**config.mk**
```make
export PLATFORM = ihp-sg13g2
export DESIGN_NAME = reorder_buffer_flat
export DESIGN_NICKNAME = d
export VERILOG_FILES = /design/src/rtl/rob_pkg.sv /design/src/rtl/reorder_buffer_if.sv /design/src/rtl/rob_lookup.sv /design/src/rtl/reorder_buffer.sv /design/src/flat_wrapper.sv
export SDC_FILE = /design/constraint.sdc
export NUM_CORES = 2
export LEC_CHECK = 0
export BUFFER_PORTS_ARGS = -buffer_cell sg13g2_buf_1
export CORE_MARGIN = 17
export CORE_UTILIZATION = 61
export CTS_CLUSTER_SIZE = 6
export DETAILED_ROUTE_END_ITERATION = 10
export PLACE_DENSITY = 0.93
export SYNTH_ARGS = -nofsm -noshare
export SYNTH_HDL_FRONTEND = slang
export SYNTH_HIERARCHICAL = 1
export SYNTH_SLANG_ARGS = --single-unit
```
**constraint.sdc**
```tcl
create_clock -name clk -period 18.25 [get_ports clk]
set_input_delay 5.475 -clock clk [delete_from_list [all_inputs] [get_ports clk]]
set_output_delay 5.475 -clock clk [all_outputs]
set_load 0.05 [all_outputs]
```
**src/rtl/rob_pkg.sv**
```systemverilog
// Shared reorder-buffer constants and the per-entry record carried in every slot.
package rob_pkg;
   localparam int ROB_ENTRIES = 8;
   localparam int ROB_IDX_W   = 3;
   localparam int ROB_DATA_W  = 32;
   localparam int ROB_RD_W    = 5;

   typedef struct packed {
      logic                  busy;
      logic                  done;
      logic [ROB_DATA_W-1:0] pc;
      logic [ROB_DATA_W-1:0] val;
      logic [ROB_RD_W-1:0]   rd;
      logic                  write;
   } rob_entry_t;
endpackage

```
**src/rtl/reorder_buffer_if.sv**
```systemverilog
// Pipeline-side bundle of the reorder buffer: allocate, two writeback ports, commit, bypass lookup.
interface reorder_buffer_if #(
   parameter int IDX_W  = 3,
   parameter int DATA_W = 32
) ();
   logic              flush;
   logic              alloc_req;
   logic [DATA_W-1:0] alloc_pc;
   logic              alloc_ready;
   logic [IDX_W-1:0]  alloc_index;
   logic              wb0_valid;
   logic [IDX_W-1:0]  wb0_index;
   logic [DATA_W-1:0] wb0_val;
   logic [4:0]        wb0_rd;
   logic              wb0_write;
   logic              wb1_valid;
   logic [IDX_W-1:0]  wb1_index;
   logic [DATA_W-1:0] wb1_val;
   logic [4:0]        wb1_rd;
   logic              wb1_write;
   logic              commit_valid;
   logic [4:0]        commit_rd;
   logic [DATA_W-1:0] commit_val;
   logic              commit_write;
   logic [DATA_W-1:0] commit_pc;
   logic [4:0]        lookup_rd;
   logic              lookup_hit;
   logic [DATA_W-1:0] lookup_val;
   logic [IDX_W:0]    count;

   modport master (
      output flush, alloc_req, alloc_pc,
      output wb0_valid, wb0_index, wb0_val, wb0_rd, wb0_write,
      output wb1_valid, wb1_index, wb1_val, wb1_rd, wb1_write,
      output lookup_rd,
      input  alloc_ready, alloc_index,
      input  commit_valid, commit_rd, commit_val, commit_write, commit_pc,
      input  lookup_hit, lookup_val, count
   );

   modport slave (
      input  flush, alloc_req, alloc_pc,
      input  wb0_valid, wb0_index, wb0_val, wb0_rd, wb0_write,
      input  wb1_valid, wb1_index, wb1_val, wb1_rd, wb1_write,
      input  lookup_rd,
      output alloc_ready, alloc_index,
      output commit_valid, commit_rd, commit_val, commit_write, commit_pc,
      output lookup_hit, lookup_val, count
   );
endinterface

```
**src/rtl/rob_lookup.sv**
```systemverilog
// Bypass search over the reorder buffer: youngest busy+done+write entry whose rd matches wins.
module rob_lookup
   import rob_pkg::*;
#(
   parameter int ENTRIES = ROB_ENTRIES,
   parameter int IDX_W   = ROB_IDX_W,
   parameter int DATA_W  = ROB_DATA_W
) (
   input  rob_entry_t              entries [ENTRIES],
   input  logic [IDX_W-1:0]        tail,
   input  logic [ROB_RD_W-1:0]     lookup_rd,
   output logic                    hit,
   output logic [DATA_W-1:0]       val
);
   logic [IDX_W-1:0] idx;
   logic             unused_pc;

   always_comb begin
      hit       = 1'b0;
      val       = '0;
      idx       = '0;
      unused_pc = 1'b0;
      // Walk oldest to youngest starting at tail, so the last match standing is the youngest.
      for (int i = 0; i < ENTRIES; i++) begin
         idx       = tail + IDX_W'(i);
         unused_pc = unused_pc ^ (^entries[idx].pc);
         if (entries[idx].busy && entries[idx].done && entries[idx].write &&
             (entries[idx].rd == lookup_rd) && (lookup_rd != '0)) begin
            hit = 1'b1;
            val = entries[idx].val;
         end
      end
   end
endmodule

```
**src/rtl/reorder_buffer.sv**
```systemverilog
// Eight-entry in-order commit buffer with two out-of-order writeback ports.
// Optional bypass search over completed entries is built only when ROB_BYPASS_EN is defined.
module reorder_buffer
   import rob_pkg::*;
#(
   parameter int ENTRIES = ROB_ENTRIES,
   parameter int IDX_W   = ROB_IDX_W,
   parameter int DATA_W  = ROB_DATA_W
) (
   input  logic           clk,
   input  logic           reset,
   reorder_buffer_if.slave rif
);
   rob_entry_t            entry_q [ENTRIES];
   rob_entry_t            entry_d [ENTRIES];
   logic [IDX_W-1:0]      head_q, head_d, tail_q, tail_d;
   logic [IDX_W:0]        count_q, count_d;
   logic                  commit_valid_q, commit_valid_d;
   logic [ROB_RD_W-1:0]   commit_rd_q, commit_rd_d;
   logic [DATA_W-1:0]     commit_val_q, commit_val_d;
   logic                  commit_write_q, commit_write_d;
   logic [DATA_W-1:0]     commit_pc_q, commit_pc_d;
   logic                  alloc_ready, do_alloc, do_commit, wb0_ok, wb1_ok;

   // Ready looks only at registered occupancy, never at this cycle's commit.
   assign alloc_ready = (count_q != (IDX_W+1)'(ENTRIES));
   assign do_alloc    = rif.alloc_req && alloc_ready;
   assign do_commit   = entry_q[head_q].busy && entry_q[head_q].done;
   assign wb0_ok      = rif.wb0_valid && entry_q[rif.wb0_index].busy && !entry_q[rif.wb0_index].done;
   assign wb1_ok      = rif.wb1_valid && entry_q[rif.wb1_index].busy && !entry_q[rif.wb1_index].done &&
                        !(wb0_ok && (rif.wb0_index == rif.wb1_index));

   always_comb begin
      entry_d        = entry_q;
      head_d         = head_q;
      tail_d         = tail_q;
      commit_valid_d = 1'b0;
      commit_rd_d    = commit_rd_q;
      commit_val_d   = commit_val_q;
      commit_write_d = commit_write_q;
      commit_pc_d    = commit_pc_q;
      if (wb0_ok) begin
         entry_d[rif.wb0_index].val   = rif.wb0_val;
         entry_d[rif.wb0_index].rd    = rif.wb0_rd;
         entry_d[rif.wb0_index].write = rif.wb0_write;
         entry_d[rif.wb0_index].done  = 1'b1;
      end
      if (wb1_ok) begin
         entry_d[rif.wb1_index].val   = rif.wb1_val;
         entry_d[rif.wb1_index].rd    = rif.wb1_rd;
         entry_d[rif.wb1_index].write = rif.wb1_write;
         entry_d[rif.wb1_index].done  = 1'b1;
      end
      if (do_commit) begin
         commit_valid_d         = 1'b1;
         commit_rd_d            = entry_q[head_q].rd;
         commit_val_d           = entry_q[head_q].val;
         commit_write_d         = entry_q[head_q].write;
         commit_pc_d            = entry_q[head_q].pc;
         entry_d[head_q].busy   = 1'b0;
         entry_d[head_q].done   = 1'b0;
         head_d                 = head_q + IDX_W'(1);
      end
      if (do_alloc) begin
         entry_d[tail_q].busy = 1'b1;
         entry_d[tail_q].done = 1'b0;
         entry_d[tail_q].pc   = rif.alloc_pc;
         tail_d               = tail_q + IDX_W'(1);
      end
      count_d = count_q + (IDX_W+1)'(do_alloc) - (IDX_W+1)'(do_commit);
      // Flush overrides everything decided above in the same cycle.
      if (rif.flush) begin
         for (int i = 0; i < ENTRIES; i++) begin
            entry_d[i].busy = 1'b0;
            entry_d[i].done = 1'b0;
         end
         head_d         = '0;
         tail_d         = '0;
         count_d        = '0;
         commit_valid_d = 1'b0;
      end
   end

   always_ff @(posedge clk or posedge reset) begin
      if (reset) begin
         for (int i = 0; i < ENTRIES; i++) entry_q[i] <= '0;
         head_q         <= '0;
         tail_q         <= '0;
         count_q        <= '0;
         commit_valid_q <= 1'b0;
         commit_rd_q    <= '0;
         commit_val_q   <= '0;
         commit_write_q <= 1'b0;
         commit_pc_q    <= '0;
      end else begin
         entry_q        <= entry_d;
         head_q         <= head_d;
         tail_q         <= tail_d;
         count_q        <= count_d;
         commit_valid_q <= commit_valid_d;
         commit_rd_q    <= commit_rd_d;
         commit_val_q   <= commit_val_d;
         commit_write_q <= commit_write_d;
         commit_pc_q    <= commit_pc_d;
      end
   end

   assign rif.alloc_ready  = alloc_ready;
   assign rif.alloc_index  = tail_q;
   assign rif.count        = count_q;
   assign rif.commit_valid = commit_valid_q;
   assign rif.commit_rd    = commit_rd_q;
   assign rif.commit_val   = commit_val_q;
   assign rif.commit_write = commit_write_q;
   assign rif.commit_pc    = commit_pc_q;

`ifdef ROB_BYPASS_EN
   rob_lookup #(
      .ENTRIES (ENTRIES),
      .IDX_W   (IDX_W),
      .DATA_W  (DATA_W)
   ) u_lookup (
      .entries   (entry_q),
      .tail      (tail_q),
      .lookup_rd (rif.lookup_rd),
      .hit       (rif.lookup_hit),
      .val       (rif.lookup_val)
   );
`else
   logic [ROB_RD_W-1:0] unused_lookup_rd;
   assign unused_lookup_rd = rif.lookup_rd;
   assign rif.lookup_hit   = 1'b0;
   assign rif.lookup_val   = '0;
`endif
endmodule

```
**src/flat_wrapper.sv**
```systemverilog
// flat-port wrapper written by rule: the top's interface ports become plain ports
module reorder_buffer_flat import rob_pkg::*;
#(
   parameter int ENTRIES = ROB_ENTRIES,
   parameter int IDX_W   = ROB_IDX_W,
   parameter int DATA_W  = ROB_DATA_W
)
  (clk, reset, rif_flush, rif_alloc_req, rif_alloc_pc, rif_wb0_valid, rif_wb0_index, rif_wb0_val, rif_wb0_rd, rif_wb0_write, rif_wb1_valid, rif_wb1_index, rif_wb1_val, rif_wb1_rd, rif_wb1_write, rif_lookup_rd, rif_alloc_ready, rif_alloc_index, rif_commit_valid, rif_commit_rd, rif_commit_val, rif_commit_write, rif_commit_pc, rif_lookup_hit, rif_lookup_val, rif_count);
  reorder_buffer_if #(.IDX_W(IDX_W), .DATA_W(DATA_W)) rif_i ();
  input  logic clk;
  input  logic reset;
  input wire logic [$bits(rif_i.flush)-1:0] rif_flush;
  input wire logic [$bits(rif_i.alloc_req)-1:0] rif_alloc_req;
  input wire logic [$bits(rif_i.alloc_pc)-1:0] rif_alloc_pc;
  input wire logic [$bits(rif_i.wb0_valid)-1:0] rif_wb0_valid;
  input wire logic [$bits(rif_i.wb0_index)-1:0] rif_wb0_index;
  input wire logic [$bits(rif_i.wb0_val)-1:0] rif_wb0_val;
  input wire logic [$bits(rif_i.wb0_rd)-1:0] rif_wb0_rd;
  input wire logic [$bits(rif_i.wb0_write)-1:0] rif_wb0_write;
  input wire logic [$bits(rif_i.wb1_valid)-1:0] rif_wb1_valid;
  input wire logic [$bits(rif_i.wb1_index)-1:0] rif_wb1_index;
  input wire logic [$bits(rif_i.wb1_val)-1:0] rif_wb1_val;
  input wire logic [$bits(rif_i.wb1_rd)-1:0] rif_wb1_rd;
  input wire logic [$bits(rif_i.wb1_write)-1:0] rif_wb1_write;
  input wire logic [$bits(rif_i.lookup_rd)-1:0] rif_lookup_rd;
  output wire logic [$bits(rif_i.alloc_ready)-1:0] rif_alloc_ready;
  output wire logic [$bits(rif_i.alloc_index)-1:0] rif_alloc_index;
  output wire logic [$bits(rif_i.commit_valid)-1:0] rif_commit_valid;
  output wire logic [$bits(rif_i.commit_rd)-1:0] rif_commit_rd;
  output wire logic [$bits(rif_i.commit_val)-1:0] rif_commit_val;
  output wire logic [$bits(rif_i.commit_write)-1:0] rif_commit_write;
  output wire logic [$bits(rif_i.commit_pc)-1:0] rif_commit_pc;
  output wire logic [$bits(rif_i.lookup_hit)-1:0] rif_lookup_hit;
  output wire logic [$bits(rif_i.lookup_val)-1:0] rif_lookup_val;
  output wire logic [$bits(rif_i.count)-1:0] rif_count;
  assign rif_i.flush = rif_flush;
  assign rif_i.alloc_req = rif_alloc_req;
  assign rif_i.alloc_pc = rif_alloc_pc;
  assign rif_i.wb0_valid = rif_wb0_valid;
  assign rif_i.wb0_index = rif_wb0_index;
  assign rif_i.wb0_val = rif_wb0_val;
  assign rif_i.wb0_rd = rif_wb0_rd;
  assign rif_i.wb0_write = rif_wb0_write;
  assign rif_i.wb1_valid = rif_wb1_valid;
  assign rif_i.wb1_index = rif_wb1_index;
  assign rif_i.wb1_val = rif_wb1_val;
  assign rif_i.wb1_rd = rif_wb1_rd;
  assign rif_i.wb1_write = rif_wb1_write;
  assign rif_i.lookup_rd = rif_lookup_rd;
  assign rif_alloc_ready = rif_i.alloc_ready;
  assign rif_alloc_index = rif_i.alloc_index;
  assign rif_commit_valid = rif_i.commit_valid;
  assign rif_commit_rd = rif_i.commit_rd;
  assign rif_commit_val = rif_i.commit_val;
  assign rif_commit_write = rif_i.commit_write;
  assign rif_commit_pc = rif_i.commit_pc;
  assign rif_lookup_hit = rif_i.lookup_hit;
  assign rif_lookup_val = rif_i.lookup_val;
  assign rif_count = rif_i.count;
  reorder_buffer #(.ENTRIES(ENTRIES), .IDX_W(IDX_W), .DATA_W(DATA_W)) u_core (.clk(clk), .reset(reset), .rif(rif_i));
endmodule
```
; ---- Word level (Yosys, flattened, before mapping)
; Index checks and enable logic that the tools add are counted.
[op_classes]
n_addsub = 4
magnitude_cmp = 8
n_reduce_logical = 17
n_bitwise = 4
eq_ne = 2
n_mux = 67
[ops]
columns = cell, count
row1 = $bwmux W576, 13
row2 = $demux W72 S3, 13
row3 = $mux W576, 4
row4 = $bmux W72 S3, 3
row5 = $mux W72, 8
row6 = $mux W71, 4
row7 = $mux W38, 2
row8 = $mux W70, 1
row9 = $ge A4 B4 Y1 const B, 4
row10 = $lt A4 B1 Y1 const B, 4
row11 = $mux W2, 8
row12 = $not A3 Y4, 4
row13 = $logic_and A1 B1 Y1, 12
row14 = $mux W3, 4
row15 = $mux W6, 2
row16 = $add A3 B1 Y3 const B, 2
row17 = $add A4 B1 Y4, 1
row18 = $mux W1, 4
row19 = $mux W4, 1
row20 = $ne A4 B4 Y1 const B, 1
row21 = $reduce_bool A2 Y1, 2
row22 = $sub A4 B1 Y4, 1
row23 = $eq A3 B3 Y1, 1
row24 = $logic_not A1 Y1, 3
[word_totals]
reg_bits = 657
output_inout_bits = 112
word_cells = 158

; ---- Logic depth before layout (Yosys ltp)
[logic_depth]
depth_word = 23
ltp_mapped = 13
ltp_nobuf = 6

; ---- Least setup slack after synthesis
; OpenSTA, ideal clock, no wires.
[synth_timing]
kind = input to register
startpoint = in rif_wb0_index[1]
endpoint = reg u_core/entry_q[10] (netlist name)
required_time_ns = 18.129
setup_ns = 0.121
arrival_ns = 6.635
n_path_buf = 6
cell_stages = 11
slack_ns = 11.494
path_cell_list = buf_8 mux2_1 a221oi_1 buf_2 nand4_1 buf_4 buf_8 buf_8 buf_8 a221oi_1 nand3b_1
[synth_between]
elab_chain_len = 22
word_cells_on_any_way = 36
classes_between = order compare: 2 / eq/ne: 1 / mux: 25 / bitwise: 1 / reduce/logical: 7
[synth_lines]
columns = element, line
row1 = from (decl), flat_wrapper.sv:16  ; input wire logic [$bits(rif_i.wb0_index)-1:0] rif_wb0_index;
row2 = $not A3 Y4 (not written as such), n/a
row3 = $ge A4 B4 Y1 (not written as such) / $lt A4 B1 Y1 (equally long branches), reorder_buffer.sv:43  ; entry_d[rif.wb0_index].val = rif.wb0_val;
row4 = $logic_and A1 B1 Y1 (not written as such), reorder_buffer.sv:43
row5 = $mux W38 (not written as such), reorder_buffer.sv:43
row6 = $demux W72 S3, reorder_buffer.sv:43
row7 = $bwmux W576, reorder_buffer.sv:43
row8 = $bwmux W576, reorder_buffer.sv:44  ; entry_d[rif.wb0_index].rd = rif.wb0_rd;
row9 = $bwmux W576, reorder_buffer.sv:45  ; entry_d[rif.wb0_index].write = rif.wb0_write;
row10 = [... 6 more ...], n/a
row11 = $mux W576 (*), reorder_buffer.sv:48  ; if (wb1_ok) begin
row12 = $bwmux W576, reorder_buffer.sv:60  ; entry_d[head_q].busy = 1'b0;
row13 = $bwmux W576, reorder_buffer.sv:61  ; entry_d[head_q].done = 1'b0;
row14 = $mux W576 (*), reorder_buffer.sv:54  ; if (do_commit) begin
row15 = $bwmux W576, reorder_buffer.sv:65  ; entry_d[tail_q].busy = 1'b1;
row16 = $bwmux W576, reorder_buffer.sv:66  ; entry_d[tail_q].done = 1'b0;
row17 = $bwmux W576, reorder_buffer.sv:67  ; entry_d[tail_q].pc = rif.alloc_pc;
row18 = $mux W576 (*), reorder_buffer.sv:64  ; if (do_alloc) begin
row19 = to (signal assigned), reorder_buffer.sv:96  ; entry_q <= entry_d;
row20 = to (decl), reorder_buffer.sv:14  ; rob_entry_t entry_q [ENTRIES];
; Every way passes the cells marked *; elsewhere a longest branch is shown, timed or not. The select of a mux whose other input is x is not followed.
; A chain may end at the register's enable or synchronous reset.

; ---- Final worst setup path
[layout_timing]
startpoint = in rif_wb0_index[2]
endpoint = reg u_core/entry_q[374] (netlist name)
; The elaborated chain is that of the path after synthesis.

==> results_dict.tcl <==
set metrics [dict create \
    syn_area_mm2 0.0693 \
    hold_path_class "register to register" \
    coreArea_mm2 0.112 \
    grt_pass1_wl_um 249000 \
    fin_crit_ns 8.65 \
    avgSynthCellArea_um2 18.9 \
    finalHoldViolations 0 \
    post-dp-hpwl_um 119000 \
    cts_buffers 127 \
    gr-total-overflow 0 \
    hold_slack_ns 0.281 \
    drv_fanout 1 \
    place_inst 3949 \
    worstPathCellList "buf_1, buf_1, nor3_2, buf_1, a22oi_1, nand2b_2, nand4_1, buf_1, buf_1, buf_1, buf_1, buf_1, buf_1, buf_1, buf_1, buf_1, buf_1, a221oi_1, or3_1" \
    cts_tree "built" \
    dr.pass1.iters 5 \
    clock-root-buffer "buf_16" \
    drc_errors 0 \
    criticalPathCategory "input port to register" \
    synthDistinctLibCells 35 \
    irDropWorstVdd_v 0.00119 \
    metal2_length_um 79800 \
    grt_use_total_pct 15.5 \
    ctsHoldBuffers 0 \
    initial_core_util_pct 61.9 \
    drive_gt1_share_pct 3.53 \
    syn-instance-count 3671 \
    fin_crit_sh_pct 47.4 \
    dr_wl_metal4_um 17100 \
    cts_max_path_buffers 3 \
    total_power_mw 4.66 \
    cts.sink_count 657 \
    ff2ff_setup_slack_ns 14.93 \
    final_net_count 4203 \
    vias 32300 \
    cp_data_arrival_time_ns 8.87 \
    cp_max_fo 8 \
    area_growth_pct 8.63 \
    drv_cap 0 \
    fmax_ghz 0.116 \
    antenna_cells 0 \
    antenna_found_initial 1 \
    setup_tns_ns 0 \
    yosys_warnings 4 \
    maxSlewViolCount 0 \
    via_per_inst 7.91 \
    setup_violations 0 \
    cp_slowest_cell "nand4_1" \
    skew_ns 0.0230 \
    ys_ff_latch 657 \
    die_y_um 371 \
    fp.dieW_um 371 \
    totalWireLength_um 169000 \
    die_area_mm2 0.138 \
    io_pins 237 \
    status "finished, violations left" \
    final_core_util_pct 67.2 \
    clk_pin_slew_ns 0.02 \
    wire_per_inst_um 41.4 \
    drt.antenna.violating_nets 0 \
    cp-end-kind "register" \
    grt_pass1_vias 30600 \
    critPathLaunchType "input port" \
    port-buffer-count 198 \
    path_delay_family "buffers and inverters" \
    failed_checks "max-fanout violations" \
    rsz0062_at_grt "false" \
    max_stage_delay_ns 0.40 \
    p_leak_nw 2910 \
    path_common_cell "buf_1" \
    mostFrequentLayoutCells "buf_1, dfrbpq_1, and2_1" \
    cts_resized 0 \
    place.gp.congestion 0.533 \
    instances_no_fill 4079 \
    cp_num_buf_inv 13 \
    maxUsedRoutingLayer "Metal5" \
    final_common_cell "buf_1" \
    fp-row-count 88 \
    htree_levels 4 \
    power_density_mw_per_mm2 61.9 \
    dr_wl_metal3_um 70900 \
    relSlewSlack_pct 68.6 \
    tapCellCount 0 \
    postCtsSetupBuffers 0 \
    clock_latency_ns 0.36 \
    drt_iter0_markers 3499 \
    seq_area_frac_synth_pct 46.5 \
    grt_max_degree 17 \
    worstPathRequired_ns 18.47 \
    worst_pin_slew_ns 0.788 \
]
-- through the flow --
stage / worst slack (ns) / cell area [um2]
after global placement: 9.59 / 69400
after detailed placement: 9.49 / 69400
after floorplan: 1.55 / 69500
final: 9.60 / 75300
after CTS: 9.85 / 75300
after global routing: 9.55 / 75300
-- layer usage --
layer / track usage, % / vias up
Metal4: 1.32 / 112
Metal5: 0.119 / -
Metal1: - / 14400
Metal3: 23.1 / 2410
Metal2: 39.0 / 15300
-- where the power goes --
part	total (mW)	internal (mW)	switching, mW
logic	0.614	0.289	0.325
clock network	1.52	1.03	0.488
registers	2.53	2.41	0.120
-- final timing paths --
check | start | cells past startpoint | end
setup / recovery | rif_wb0_index[2] | 19 | u_core/entry_q[374]
hold / removal | u_core/rif.commit_val[21] | 2 | u_core/rif.commit_val[21]
setup reg to reg | u_core/entry_q[70] | 15 | u_core/entry_q[374]
hold reg to reg | u_core/rif.commit_val[21] | 2 | u_core/rif.commit_val[21]
max in group asynchronous | reset | 10 | u_core/entry_q[108]
min in group asynchronous | reset | 2 | u_core/entry_q[210]
-- sequential cells by signal, indices dropped and copies added (netlist names) --
signal and flops:
u_core/head_q 3, u_core/rif.commit_val 32, u_core/rif.alloc_index 3, u_core/entry_q 576, u_core/rif.commit_pc 32, u_core/rif.commit_rd 5, u_core/rif.commit_valid 1, u_core/rif.count 4
u_core/rif.commit_write 1
-- kinds of logic after synthesis --
logic type	Yosys count	share of synthesized area (%)
buf+inv	869	11.0
simple gates	1206	18.7
xor+xnor	8	0.168
compound gates	527	9.53
mux	403	14.1
flops	657	46.5
other cells	1	0.0105
-- worst reg2reg max path: cells and delay by family, from the launching register on --
| kind | cells | stage delay [ns] |
|---|---|---|
| buffers and inverters | 10 | 1.69 |
| and+or+nand+nor | 2 | 0.62 |
| AOI/OAI and AO/OA | 2 | 0.48 |
| DFF | 1 | 0.25 |
| muxes | 1 | 0.16 |
-- cell usage after synthesis (all sizes together) --
cell type / count / area [um2]
nor3: 13 / 147
nand3: 20 / 181
and3: 298 / 3780
a21o: 5 / 63.5
xnor2: 8 / 116
nand4: 14 / 152
o21ai: 90 / 816
inv: 330 / 1800
a221oi: 322 / 4670
a21oi: 81 / 735
nor4: 8 / 142
mux4: 123 / 4690
mux2: 280 / 5080
a22oi: 29 / 315
and4: 1 / 14.5
and2: 352 / 3190
buf: 539 / 5820
or2: 3 / 27.2
nand2b: 8 / 78.0
dfrbpq: 657 / 32200
nor2: 61 / 454
nand2: 109 / 791
nor2b: 11 / 103
tielo: 1 / 7.26
nand3b: 13 / 165
or3: 295 / 3750
-- layout make-up --
class                           count  area, um2
Clock buffer                      130       5880
Fill cell                        4640      36700
Inverter                          330       1800
Multi-Input combinational cell   2144      29500
Sequential cell                   657      32200
Tie cell                           33        240
Timing Repair Buffer              785       5700
(Power assumes the default switching activity.)
